===== config.mk =====
export PLATFORM = ihp-sg13g2
export DESIGN_NAME = dest_header_insert
export DESIGN_NICKNAME = d
export VERILOG_FILES = /design/src/rtl/dest_header_insert.sv
export SDC_FILE = /design/constraint.sdc
export NUM_CORES = 1
export LEC_CHECK = 0
export BUFFER_PORTS_ARGS = -buffer_cell sg13g2_buf_1
export CORE_AREA = 18 18 81 84
export DETAILED_ROUTE_END_ITERATION = 12
export DIE_AREA = 0 0 99 102
export SETUP_SLACK_MARGIN = 0.2
export SLEW_MARGIN = 15
export SYNTH_ARGS = -nofsm -noshare
export SYNTH_HDL_FRONTEND = slang
export SYNTH_SLANG_ARGS = --single-unit
export TNS_END_PERCENT = 10

===== constraint.sdc =====
create_clock -name aclk -period 0.8 [get_ports aclk]
set_clock_uncertainty 0.2 [all_clocks]
set_input_delay 0.04 -clock aclk [delete_from_list [all_inputs] [get_ports aclk]]
set_output_delay 0.04 -clock aclk [all_outputs]
set_load 0.01 [all_outputs]

===== src/rtl/dest_header_insert.sv =====
// dest_header_insert
//   Prepends a HDR_BEATS-beat header carrying the packet TID to each packet
//   on an AXI4-Stream path. The header word is the TID zero-extended to
//   HDR_BEATS*DATA_WIDTH bits and is sent least-significant slice first.
//   With INSERT_MODE=1 a header is only sent when the TID differs from the
//   TID of the last header sent. The output is a single registered stage
//   that sustains one beat per cycle.
//
// Ports
//   aclk, aresetn            clock, asynchronous active-low reset
//   target_tvalid/tready     input stream handshake (tready is combinational)
//   target_tlast/tdata/tid   input end-of-packet, payload, destination id
//   initiator_tvalid/tready  output stream handshake (tvalid registered)
//   initiator_tlast/tdata    output end-of-packet and header/payload (registered)
module dest_header_insert #(
  parameter int DATA_WIDTH  = 8,
  parameter int ID_WIDTH    = 3,
  parameter int HDR_BEATS   = 1,
  parameter int INSERT_MODE = 0
) (
  input  logic                  aclk,
  input  logic                  aresetn,
  input  logic                  target_tvalid,
  output logic                  target_tready,
  input  logic                  target_tlast,
  input  logic [DATA_WIDTH-1:0] target_tdata,
  input  logic [ID_WIDTH-1:0]   target_tid,
  output logic                  initiator_tvalid,
  input  logic                  initiator_tready,
  output logic                  initiator_tlast,
  output logic [DATA_WIDTH-1:0] initiator_tdata
);

  localparam int HDR_W = HDR_BEATS * DATA_WIDTH;
  localparam int CNT_W = (HDR_BEATS > 1) ? $clog2(HDR_BEATS) : 1;

  if (DATA_WIDTH < 1) begin : g_bad_data_width
    $error("dest_header_insert: DATA_WIDTH must be at least 1");
  end
  if (HDR_BEATS < 1 || HDR_BEATS > 16) begin : g_bad_hdr_beats
    $error("dest_header_insert: HDR_BEATS must be in 1..16");
  end
  if (ID_WIDTH > HDR_W) begin : g_bad_id_width
    $error("dest_header_insert: ID_WIDTH must not exceed HDR_BEATS*DATA_WIDTH");
  end

  typedef enum logic [1:0] {IDLE, HEADER, PAYLOAD} state_e;

  state_e                state_q, state_d;
  logic [CNT_W-1:0]      hdr_cnt_q, hdr_cnt_d;
  logic [ID_WIDTH-1:0]   hdr_tid_q, hdr_tid_d;
  logic [ID_WIDTH-1:0]   last_tid_q, last_tid_d;
  logic                  last_tid_valid_q, last_tid_valid_d;
  logic                  tvalid_q, tvalid_d;
  logic                  tlast_q, tlast_d;
  logic [DATA_WIDTH-1:0] tdata_q, tdata_d;

  logic                  slot_free;
  logic                  insert_needed;
  logic [HDR_W-1:0]      hdr_word_new;   // header built from the live input tid (beat 0)
  logic [HDR_W-1:0]      hdr_word_q;     // header built from the captured tid (beats 1..)
  logic [DATA_WIDTH-1:0] hdr_beat [HDR_BEATS];
  logic [DATA_WIDTH-1:0] hdr_cur;

  assign slot_free     = !tvalid_q || initiator_tready;
  assign insert_needed = (INSERT_MODE == 0) || !last_tid_valid_q || (target_tid != last_tid_q);

  assign hdr_word_new = HDR_W'(target_tid);
  assign hdr_word_q   = HDR_W'(hdr_tid_q);

  for (genvar gi = 0; gi < HDR_BEATS; gi++) begin : g_hdr_slice
    assign hdr_beat[gi] = hdr_word_q[gi*DATA_WIDTH +: DATA_WIDTH];
  end

  // Explicit compare mux keeps the beat select in range for any HDR_BEATS.
  always_comb begin
    hdr_cur = '0;
    for (int k = 0; k < HDR_BEATS; k++) begin
      if (hdr_cnt_q == CNT_W'(k)) hdr_cur = hdr_beat[k];
    end
  end

  always_comb begin
    state_d          = state_q;
    hdr_cnt_d        = hdr_cnt_q;
    hdr_tid_d        = hdr_tid_q;
    last_tid_d       = last_tid_q;
    last_tid_valid_d = last_tid_valid_q;
    // A consumed beat with nothing new behind it leaves the register empty.
    tvalid_d         = tvalid_q && !slot_free;
    tlast_d          = tlast_q;
    tdata_d          = tdata_q;
    target_tready    = 1'b0;

    unique case (state_q)
      IDLE: begin
        // The first beat is held off while a header is due, so the header
        // can be launched from its tid without storing the payload beat.
        target_tready = slot_free && !insert_needed;
        if (target_tvalid && slot_free) begin
          if (insert_needed) begin
            hdr_tid_d        = target_tid;
            last_tid_d       = target_tid;
            last_tid_valid_d = 1'b1;
            tvalid_d         = 1'b1;
            tlast_d          = 1'b0;
            tdata_d          = hdr_word_new[DATA_WIDTH-1:0];
            if (HDR_BEATS > 1) begin
              hdr_cnt_d = CNT_W'(1);
              state_d   = HEADER;
            end else begin
              state_d   = PAYLOAD;
            end
          end else begin
            tvalid_d = 1'b1;
            tlast_d  = target_tlast;
            tdata_d  = target_tdata;
            state_d  = target_tlast ? IDLE : PAYLOAD;
          end
        end
      end

      HEADER: begin
        if (slot_free) begin
          tvalid_d = 1'b1;
          tlast_d  = 1'b0;
          tdata_d  = hdr_cur;
          if (hdr_cnt_q == CNT_W'(HDR_BEATS - 1)) begin
            hdr_cnt_d = '0;
            state_d   = PAYLOAD;
          end else begin
            hdr_cnt_d = hdr_cnt_q + CNT_W'(1);
          end
        end
      end

      PAYLOAD: begin
        target_tready = slot_free;
        if (target_tvalid && slot_free) begin
          tvalid_d = 1'b1;
          tlast_d  = target_tlast;
          tdata_d  = target_tdata;
          if (target_tlast) state_d = IDLE;
        end
      end

      default: state_d = IDLE;
    endcase
  end

  always_ff @(posedge aclk or negedge aresetn) begin
    if (!aresetn) begin
      state_q          <= IDLE;
      hdr_cnt_q        <= '0;
      hdr_tid_q        <= '0;
      last_tid_q       <= '0;
      last_tid_valid_q <= 1'b0;
      tvalid_q         <= 1'b0;
      tlast_q          <= 1'b0;
      tdata_q          <= '0;
    end else begin
      state_q          <= state_d;
      hdr_cnt_q        <= hdr_cnt_d;
      hdr_tid_q        <= hdr_tid_d;
      last_tid_q       <= last_tid_d;
      last_tid_valid_q <= last_tid_valid_d;
      tvalid_q         <= tvalid_d;
      tlast_q          <= tlast_d;
      tdata_q          <= tdata_d;
    end
  end

  assign initiator_tvalid = tvalid_q;
  assign initiator_tlast  = tlast_q;
  assign initiator_tdata  = tdata_q;

endmodule


==> qor.txt, run 1 <==
Worst Max-Slew Pin Slew = 0.1356 ns
Clock-pin slew on the worst setup and hold paths = 0.06 ns
Outcome = finished with violations
CP Launch Type = register
Failing checks = hold timing, setup timing
GPL Wtd Cong = 0.4718
CP Max Fanout = 5
Final setup fails = 11
IO Port Bufs = 26
Die span in y = 102 microns
Max-fanout violation count = 0
Fillers = 274
Leakage power = 178.1 nW
Vias in the first global route = 459
Final Hold Viols = 14
H-tree depth = 1
Distinct cells, synth = 13
CTS tree = done
Final worst slack = -0.1145 ns
Die footprint = 10100 sq um
Crit end category = register
Routed wire per std cell = 24.66 microns
Worst path top cell family by delay = simple AND/OR/NAND/NOR gates
Complex-gate fraction of the synthesized area = 0.1176
Peak supply drop = 4737 uV
Via count = 416
Nets = 97
CTS sink cnt = 11
TritonRoute pass-1 iters = 4
Seq/Total Area, Yosys = 0.5824
Syn_area_per_cell = 21.52 sq um
I/O Pins = 27
Tapcells = 0
Achievable Freq = 1094 MHz
Drt initial violations = 21
Simple-gate share of the synthesized area = 0.07843
Finished Layout Cells = 80
Slowest Stage Delay on Critical Path = 0.20 ns
Hold WC Path Type = input pin to register
Gr ovfl total = 0
Layout area overhead = 35.49%
Setup CP Type = register to register
Final hold slack = -0.1380 ns
Worst skew pair latency = 0.16 ns
Via density = 5.200
CP required = 0.65 ns
Buf+Inv Stages, Crit Path = 1
Synthesized flop and latch total = 11
RSZ-0062 raised after global routing = yes
Total core area = 4010 sq um
Dpl hpwl = 1604 microns
Antenna Nets Post-Route = 0
Mux contribution to synthesized area = 0.1569
Final min period = 0.9145 ns
Die Wd = 99 microns
Placed Cells = 73
Pin count of the biggest net entering global routing = 9
Slew headroom = 0.9459
Clk buf depth = 2
Share of layout cells above drive strength 1 = 0.2500
Root Driver = buf_2
Cell chain of the critical path = nand2b_2, buf_2, and3_2, a21o_1
Synthesized cell area = 925.3 sq um
Pins Over Slew Limit = 0
R2R setup slack = -0.11 ns
Initial Utilization = 0.2308
Pwr dens = 1126 nW/um^2
Synth Instances = 43
Diode count = 0
Total chip power = 1.412 mW
XOR/XNOR Fraction of Synth Area = 0
Cts bufs inserted = 3
Initial antenna violation count = 0
Slowest stage cell on the critical path = dfrbpq_2
Final period util = 1.143
Row cnt = 17
First-pass GRT wire length = 3038 microns
Residual DRC = 0
Max cap viols = 0
Largest family of logic cells by synthesized area = multiplexers
Synth warnings = 1
All-Layer GR Usage = 0.02899
Syn_nets = 59
CP arrival = 0.77 ns
WL final = 1973 microns
power by group:
part,internal [mW],switching (mW)
clock network,0.0787,0.115
registers,0.877,0.0437
logic,0.178,0.119
total,1.13,0.277
cells in the mapped netlist:
cell type	number	area, sq um
a21o_1	5	63.50
a21oi_1	5	45.36
and2_1	2	18.14
and3_2	1	12.70
buf_2	1	9.072
buf_8	1	23.59
dfrbpq_1	11	538.9
inv_1	5	27.22
mux2_1	8	145.2
nand2_1	1	7.258
nand2_2	1	10.89
nand2b_1	1	9.072
nand2b_2	1	14.52
state kept, by name (all words and copies together), names as in the netlist:
| signal | cells |
|---|---|
| initiator_tdata | 8 |
| initiator_tvalid | 1 |
| initiator_tlast | 1 |
| state_q | 1 |
cells in the final DEF (no fill, tap or decap):
cell | synthesis | layout
nand2b_2 | 1 | 1
a21oi_1 | 5 | 5
dfrbpq_2 | 0 | 3
and2_1 | 2 | 2
a21o_1 | 5 | 5
dfrbpq_1 | 11 | 8
nand2b_1 | 1 | 1
nand2_2 | 1 | 1
buf_4 | 0 | 1
buf_1 | 0 | 24
buf_2 | 1 | 10
buf_8 | 1 | 3
nand2_1 | 1 | 1
mux2_1 | 8 | 8
and3_2 | 1 | 1
inv_1 | 5 | 6
logic make-up (layout without fill, tap and decap cells):
group / count (synthesis) / after routing
flops: 11 / 11
buf+inv: 7 / 44
compound gates: 10 / 10
simple gates: 7 / 7
mux: 8 / 8
per-layer routing:
metal | wire, microns | GRT usage | share of wire
Metal5 | 0 | 0 | 0
Metal4 | 137 | 0 | 0.069
Metal3 | 790 | 0.04162 | 0.40
Metal2 | 1045 | 0.07804 | 0.53
worst reg2reg max path, stage delays in order (launching register included):
cell	delay (ns)
dfrbpq_2	0.20
nand2b_2	0.04
buf_2	0.08
and3_2	0.17
a21o_1	0.11
timing repair:
item / CTS / global route
setup buffers: 3 / 0
gates resized for setup: 10 / 2
endpoints found under the setup margin: 22 / 22
hold endpoints to repair: 14 / 14
pin swaps: 2 / 1
stage by stage:
step / utilization / worst slack, ns / instance area (sq um) / TNS (ns) / hold slack (ns)
after floorplan: - / -0.05805 / 927.2 / -0.5724 / -0.06320
after detailed placement: 0.2855 / -0.07351 / 1145 / -0.6549 / 0.02885
after global placement: 0.2855 / -0.04725 / 1145 / -0.3721 / 0.02489
final: 0.3127 / -0.1145 / 1254 / -1.190 / -0.1380
after global routing: 0.3127 / -0.1610 / 1254 / -1.668 / -0.1466
after CTS: 0.3086 / -0.1215 / 1237 / -1.262 / -0.1540
path summary, 6_finish.rpt:
check / cells after the start / end / start
hold / removal: 2 / initiator_tdata[4]$_DFFE_PN0P_ / target_tdata[4]
setup / recovery: 4 / initiator_tdata[3]$_DFFE_PN0P_ / initiator_tvalid$_DFF_PN0_
setup reg to reg: 4 / initiator_tdata[3]$_DFFE_PN0P_ / initiator_tvalid$_DFF_PN0_
min in group asynchronous: 1 / initiator_tdata[1]$_DFFE_PN0P_ / aresetn
hold reg to reg: 1 / initiator_tdata[2]$_DFFE_PN0P_ / initiator_tdata[2]$_DFFE_PN0P_
max in group asynchronous: 2 / initiator_tdata[3]$_DFFE_PN0P_ / aresetn
area by class of cell:
class	count	area, sq um	share of cell area
flip-flops and latches	11	544.3	0.4342
repair buffers	35	323.0	0.2576
inverters	5	27.22	0.02171
multi-input cells	25	326.6	0.2605
clock buffers	3	27.22	0.02171
clock inverters	1	5.443	0.004342
Note: power is estimated with default switching activity, not from simulation.
==> inputs of run 2 (changes only) <==
==> constraint.sdc (replaced) <==
create_clock -name aclk -period 1 [get_ports aclk]
set_clock_uncertainty 0.2 [all_clocks]
set_input_delay 0.05 -clock aclk [delete_from_list [all_inputs] [get_ports aclk]]
set_output_delay 0.05 -clock aclk [all_outputs]
set_load 0.01 [all_outputs]
==> run 2 against run 1 <==
Against the previous run:
- the flow finishes with violations (hold timing)
- critical path depth unchanged
- final area decreased by 0.43%
- total power decreased by 22%
==> qor.txt, run 2 (synthesis results as in run 1) <==
Outcome = finished with violations
Failing checks = hold timing
CP Max Fanout = 6 (+1)
Gr ovfl total = 0 (unchanged)
Cts bufs inserted = 3 (unchanged)
Routed wire per std cell = 24.58 microns (-0.35%)
Share of layout cells above drive strength 1 = 0.1375 (-0.1125)
Vias in the first global route = 473 (+3.1%)
Hold Path Stages = 3 (+1)
Setup CP Type = register to register
Row cnt = 17 (unchanged)
Worst reg2reg path depth = 4 (unchanged)
Crit end category = register
Final worst slack = 0.1383 ns (+0.2528 ns)
Pwr dens = 882.1 nW/um^2 (-22%)
Layout area overhead = 34.90%
Initial Utilization = 0.2308 (unchanged)
Drt initial violations = 18 (-14%)
Max cap viols = 0 (unchanged)
IO Port Bufs = 26 (unchanged)
CP arrival = 0.71 ns (-0.06 ns)
TritonRoute pass-1 iters = 2 (-2)
Final period util = 0.8617 (-0.2814)
Total core area = 4010 sq um (unchanged)
Dpl hpwl = 1566 microns (-2.3%)
Worst r2r src = initiator_tvalid$_DFF_PN0_
R2R setup slack = 0.14 ns (+0.25 ns)
Pins Over Slew Limit = 0 (unchanged)
Via count = 416 (unchanged)
Final setup fails = 0 (-11)
Initial antenna violation count = 0 (unchanged)
Die footprint = 10100 sq um (unchanged)
CTS sink cnt = 11 (unchanged)
Worst skew pair latency = 0.16 ns (about the same)
Die span in y = 102 microns (unchanged)
Pin count of the biggest net entering global routing = 9 (unchanged)
Finished Layout Cells = 80 (unchanged)
Final hold slack = -0.06784 ns (+0.07020 ns)
Final instance area = 1248 sq um (-0.43%)
Cell Area, Placed = 1100 sq um (-4.0%)
Residual DRC = 0 (unchanged)
R2r endpoint = initiator_tdata[7]$_DFFE_PN0P_
Clk buf depth = 2 (unchanged)
Total chip power = 1.101 mW (-22%)
Final Hold Viols = 6 (-8)
I/O Pins = 27 (unchanged)
Commonest non-fill, non-tap cell in the layout = buf_1
Diode count = 0 (unchanged)
Antenna Nets Post-Route = 0 (unchanged)
Nets = 97 (unchanged)
CP Launch Type = register
Hold Crit Endpoint = state_q[1]$_DFFE_PN0P_
Hold WC Path Type = input pin to register
Die Wd = 99 microns (unchanged)
Total negative slack = 0 ns (+1.190 ns)
Placed Cells = 69 (-5.5%)
Tapcells = 0 (unchanged)
Achievable Freq = 1161 MHz (+6.1%)
Leakage power = 177.7 nW (-0.26%)
GPL Wtd Cong = 0.4716 (about the same)
First-pass GRT wire length = 3060 microns (+0.72%)
Via density = 5.200 (unchanged)
Max-fanout violation count = 0 (unchanged)
RSZ-0062 raised after global routing = yes
H-tree depth = 1 (unchanged)
Max reg flops = 8 (unchanged)
Root Driver = buf_2
CTS Hold Bufs = 6
Final min period = 0.8617 ns (-0.05281 ns)
Most frequent cells in the layout = buf_1, dfrbpq_1, mux2_1
CP required = 0.85 ns (+0.20 ns)
Peak supply drop = 2441 uV (-48%)
Worst Max-Slew Pin Slew = 0.1544 ns (+0.01876 ns)
WL final = 1966 microns (-0.35%)
All-Layer GR Usage = 0.02910 (+0.0001043)
CTS tree = done
Clock-pin slew on the worst setup and hold paths = 0.06 ns (about the same)
Pre-CTS WS = 0.08223 ns (+0.1557 ns)
Core Util, Final = 0.3113 (-0.001358)
Worst Hold Launch = target_tlast
Slew headroom = 0.9384 (-0.007484)
[run 2: cell count changes in the layout (fill, tap and decap cells not counted), sizes merged]
cell and delta:
dlygate4sd3 +6, buf -6
[run 2: what timing repair did]
item / 4_1_cts / 5_1_grt
endpoints found under the setup margin: 11 / 11
hold endpoints to repair: 14 / 6
resized for setup: 3 / 1
setup buffers: 1 / 0
[run 2: area by class of cell]
type / count / area (sq um)
fillers: 278 / 2762
clock buffers: 3 / 27.22
clock inverters: 1 / 5.443
repair buffers: 35 / 319.3
inverters: 5 / 27.22
multi-input cells: 25 / 326.6
flip-flops and latches: 11 / 542.5
[run 2: critical path: stages, from the launching register on]
cell and delay, ns:
dfrbpq_2 0.20, nand2b_2 0.07, buf_4 0.10, a21oi_1 0.09, a21o_1 0.08
[run 2: how the worst max path moves through the flow]
| stage | slack [ns] | to | startpoint |
|---|---|---|---|
| 6_report | 0.14 | initiator_tdata[7]$_DFFE_PN0P_ | initiator_tvalid$_DFF_PN0_ |
| 5_1_grt | 0.08 | initiator_tdata[7]$_DFFE_PN0P_ | initiator_tvalid$_DFF_PN0_ |
| 4_1_cts | 0.12 | initiator_tdata[7]$_DFFE_PN0P_ | initiator_tvalid$_DFF_PN0_ |
| 3_5_place_dp | 0.08 | initiator_tdata[7]$_DFFE_PN0P_ | state_q[1]$_DFFE_PN0P_ |
| 3_3_place_gp | 0.12 | initiator_tdata[6]$_DFFE_PN0P_ | state_q[1]$_DFFE_PN0P_ |
| 2_1_floorplan | 0.14 | state_q[1]$_DFFE_PN0P_ | initiator_tvalid$_DFF_PN0_ |
[run 2: routing by layer]
layer	up-vias	routed length (microns)	global-route usage
Metal4	0	24	0
Metal1	227	-	-
Metal3	4	753	0.03976
Metal2	185	1188	0.08087
Metal5	-	0	0
[run 2: power breakdown]
| group | internal (mW) | switching (mW) | total (mW) |
|---|---|---|---|
| sequential | 0.700 | 0.0318 | 0.732 |
| combinational | 0.125 | 0.0930 | 0.218 |
| clock | 0.0629 | 0.0879 | 0.151 |
==> inputs of run 3 (changes only) <==
--- a/config.mk
+++ b/config.mk
@@ -5,7 +5,8 @@
 export SDC_FILE = /design/constraint.sdc
 export NUM_CORES = 1
 export LEC_CHECK = 0
-export BUFFER_PORTS_ARGS = -buffer_cell sg13g2_buf_1
+export ABC_AREA = 1
+export BUFFER_PORTS_ARGS = -buffer_cell sg13g2_buf_2
 export CORE_AREA = 18 18 81 84
 export DETAILED_ROUTE_END_ITERATION = 12
 export DIE_AREA = 0 0 99 102
==> run 3 against run 2 <==
Against the previous run:
- the run still ends with hold timing unresolved
- sequential power shrank 4.8%
- count of clock-buffer cells in the layout unchanged
- utilization up 6.4 points
- critical path type unchanged
- largest cell class unchanged
- critical endpoint is now initiator_tdata[0]$_DFFE_PN0P_
==> qor.txt, run 3 <==
Worst path top cell family by delay = flip-flops
GPL Wtd Cong = 0.4949 (+4.9%)
Mux contribution to synthesized area = 0 (-0.1569)
Syn_nets = 86 (+46%)
IO Port Bufs = 26 (unchanged)
Routed wire per std cell = 19.97 microns (-19%)
Crit end category = register
Cell Area, Placed = 1234 sq um (+12%)
Reg area = 542.5 sq um (unchanged)
Diode count = 0 (unchanged)
Dpl hpwl = 1789 microns (+14%)
CP Max Fanout = 5 (-1)
Peak supply drop = 7619 uV (+210%)
Synth area leader = dfrbpq_1
Cts bufs inserted = 3 (unchanged)
Initial Utilization = 0.2448 (+0.01403)
Post-synth top area share = 0.5490 (-0.03337)
Max reg flops = 8 (unchanged)
Via density = 4.788 (-7.9%)
Outcome = finished with violations
Area of the multi-input gates = 390.1 sq um (+19%)
Residual DRC = 0 (unchanged)
Clk buf depth = 2 (unchanged)
CP Launch Type = register
Pwr dens = 713.4 nW/um^2 (-19%)
Worst Max-Slew Pin Slew = 0.1191 ns (-0.03532 ns)
Buf+Inv Stages, Crit Path = 1 (unchanged)
CP Depth = 5 (+1)
Largest family of logic cells by synthesized area = simple AND/OR/NAND/NOR gates
Commonest cells in the netlist = nand2_1, dfrbpq_1, inv_1
First-pass GRT wire length = 3693 microns (+21%)
Total core area = 4010 sq um (unchanged)
Fillers = 271 (-2.5%)
Synth Instances = 70 (+63%)
Wire length on Metal4 = 25 microns (+4.2%)
Antenna Nets Post-Route = 0 (unchanged)
Clock-pin slew on the worst setup and hold paths = 0.06 ns (about the same)
I/O Pins = 27 (unchanged)
Core Util, Final = 0.3756 (+0.06425)
TritonRoute pass-1 iters = 4 (+2)
Slew headroom = 0.9525 (+0.01409)
RSZ-0062 raised after global routing = yes
R2r endpoint = initiator_tdata[0]$_DFFE_PN0P_
Final instance area = 1506 sq um (+21%)
CP startpoint = state_q[1]$_DFFE_PN0P_
Achievable Freq = 1188 MHz (+2.4%)
Pin count of the biggest net entering global routing = 9 (unchanged)
Final setup fails = 0 (unchanged)
Pins Over Slew Limit = 0 (unchanged)
Synthesized cell area = 981.6 sq um (+6.1%)
Metal3 wire length = 877 microns (+16%)
CP endpoint = initiator_tdata[0]$_DFFE_PN0P_
Final period util = 0.8415 (-0.02014)
Final Hold Viols = 11 (+5)
Total negative slack = 0 ns (unchanged)
Worst skew pair latency = 0.16 ns (about the same)
Seq/Total Area, Yosys = 0.5490 (-0.03337)
CTS sink cnt = 11 (unchanged)
Gr ovfl total = 0 (unchanged)
Simple-gate share of the synthesized area = 0.3641 (+0.2857)
Vias in the first global route = 594 (+26%)
Cell chain of the critical path = buf_2, nand2_1, nand2_1, nand2_1, nand2_1
Tapcells = 0 (unchanged)
Final min period = 0.8415 ns (-0.02014 ns)
WL final = 2356 microns (+20%)
Commonest non-fill, non-tap cell in the layout = nand2_1
Die footprint = 10100 sq um (unchanged)
Via count = 565 (+36%)
Leakage power = 163.6 nW (-7.9%)
Synth area leaders = dfrbpq_1, nand2_1, inv_1
Nets = 135 (+39%)
R2R setup slack = 0.16 ns (+0.02 ns)
Setup CP Type = register to register
XOR/XNOR Fraction of Synth Area = 0 (unchanged)
Final hold slack = -0.07986 ns (-0.01201 ns)
Hold Path Stages = 5 (+2)
Drt initial violations = 33 (+15)
CTS Hold Bufs = 10 (+4)
CP arrival = 0.70 ns (about the same)
DRT Metal2 WL = 1453 microns (+22%)
Most used cell along the critical path = nand2_1
Worst r2r src = state_q[1]$_DFFE_PN0P_
Slowest stage cell on the critical path = dfrbpq_2
Die Wd = 99 microns (unchanged)
Syn_area_per_cell = 14.02 sq um (-35%)
Root Driver = buf_2
Max cap viols = 0 (unchanged)
Most frequent cells in the layout = nand2_1, buf_2, dlygate4sd3_1
Distinct cells, synth = 8 (-5)
Synthesized flop and latch total = 11 (unchanged)
Row cnt = 17 (unchanged)
Hold WC Path Type = input pin to register
Slowest Stage Delay on Critical Path = 0.21 ns (about the same)
Worst reg2reg path depth = 5 (+1)
Max-fanout violation count = 0 (unchanged)
Initial antenna violation count = 0 (unchanged)
Most frequent cell after synthesis = nand2_1
CP required = 0.85 ns (about the same)
Top_reg_cell synth = dfrbpq_1
H-tree depth = 1 (unchanged)
CTS tree = done
Finished Layout Cells = 118 (+48%)
All-Layer GR Usage = 0.03494 (+0.005841)
Layout area overhead = 53.42%
Failing checks = hold timing
Placed Cells = 98 (+42%)
Share of layout cells above drive strength 1 = 0.3644 (+0.2269)
Total chip power = 1.074 mW (-2.4%)
Synth warnings = 1 (unchanged)
Die span in y = 102 microns (unchanged)
Complex-gate fraction of the synthesized area = 0.02957 (-0.08807)
run 3: cell types whose count changed after synthesis, moves of 2 or more:
cell / previous run / this run
inv_1: 5 / 7
mux2_1: 8 / 0
nand2_1: 1 / 45
and2_1: 2 / 0
a21oi_2: 0 / 2
a21oi_1: 5 / 0
a21o_1: 5 / 0
run 3: tightest hold or removal path, stage by stage:
cell     delay (ns)
buf_2          0.06
nand2_2        0.04
inv_1          0.03
nand2_1        0.04
nand2_1        0.04
run 3: logic make-up after synthesis:
group,Yosys count
flops,11
simple gates,48
buf+inv,9
compound gates,2
run 3: layer usage:
layer / share of wire / GRT usage
Metal4: 0.011 / 0
Metal5: 0 / 0
Metal3: 0.37 / 0.04831
Metal2: 0.62 / 0.09638
run 3: final cells by class:
type	instances	area share
Clock buffer	3	0.01807
Clock inverter	1	0.003614
Inverter	9	0.03976
Multi-Input combinational cell	50	0.2590
Sequential cell	11	0.3602
Timing Repair Buffer	44	0.3193
run 3: timing repair:
item,4_1_cts,5_1_grt
setup buffers,6,0
hold endpoints to repair,14,11
endpoints found under the setup margin,11,12
pin swaps,1,0
gates cloned,0,0
resized for setup,6,2
run 3: power by group:
group	total [mW]	internal, mW	switching, mW
Combinational	0.225	0.117	0.108
Clock	0.152	0.0629	0.0887
Sequential	0.697	0.674	0.0230
run 3: worst min path at each step:
stage                                     end    startpoint  slack, ns
3_5_place_dp   initiator_tdata[0]$_DFFE_PN0P_       aresetn       0.05
6_report          initiator_tlast$_DFFE_PN0P_  target_tlast      -0.08
3_3_place_gp   initiator_tdata[0]$_DFFE_PN0P_       aresetn       0.05
5_1_grt           initiator_tlast$_DFFE_PN0P_  target_tlast      -0.07
4_1_cts           initiator_tlast$_DFFE_PN0P_  target_tlast      -0.08
2_1_floorplan  initiator_tdata[0]$_DFFE_PN0P_       aresetn      -0.05
run 3: stage by stage:
stage | setup slack (ns) | hold slack [ns]
final | 0.1585 | -0.07986
after CTS | 0.1764 | -0.08055
after floorplan | 0.2018 | -0.05299
after global placement | 0.09678 | 0.05123
after global routing | 0.1068 | -0.06605
after detailed placement | 0.05480 | 0.05478
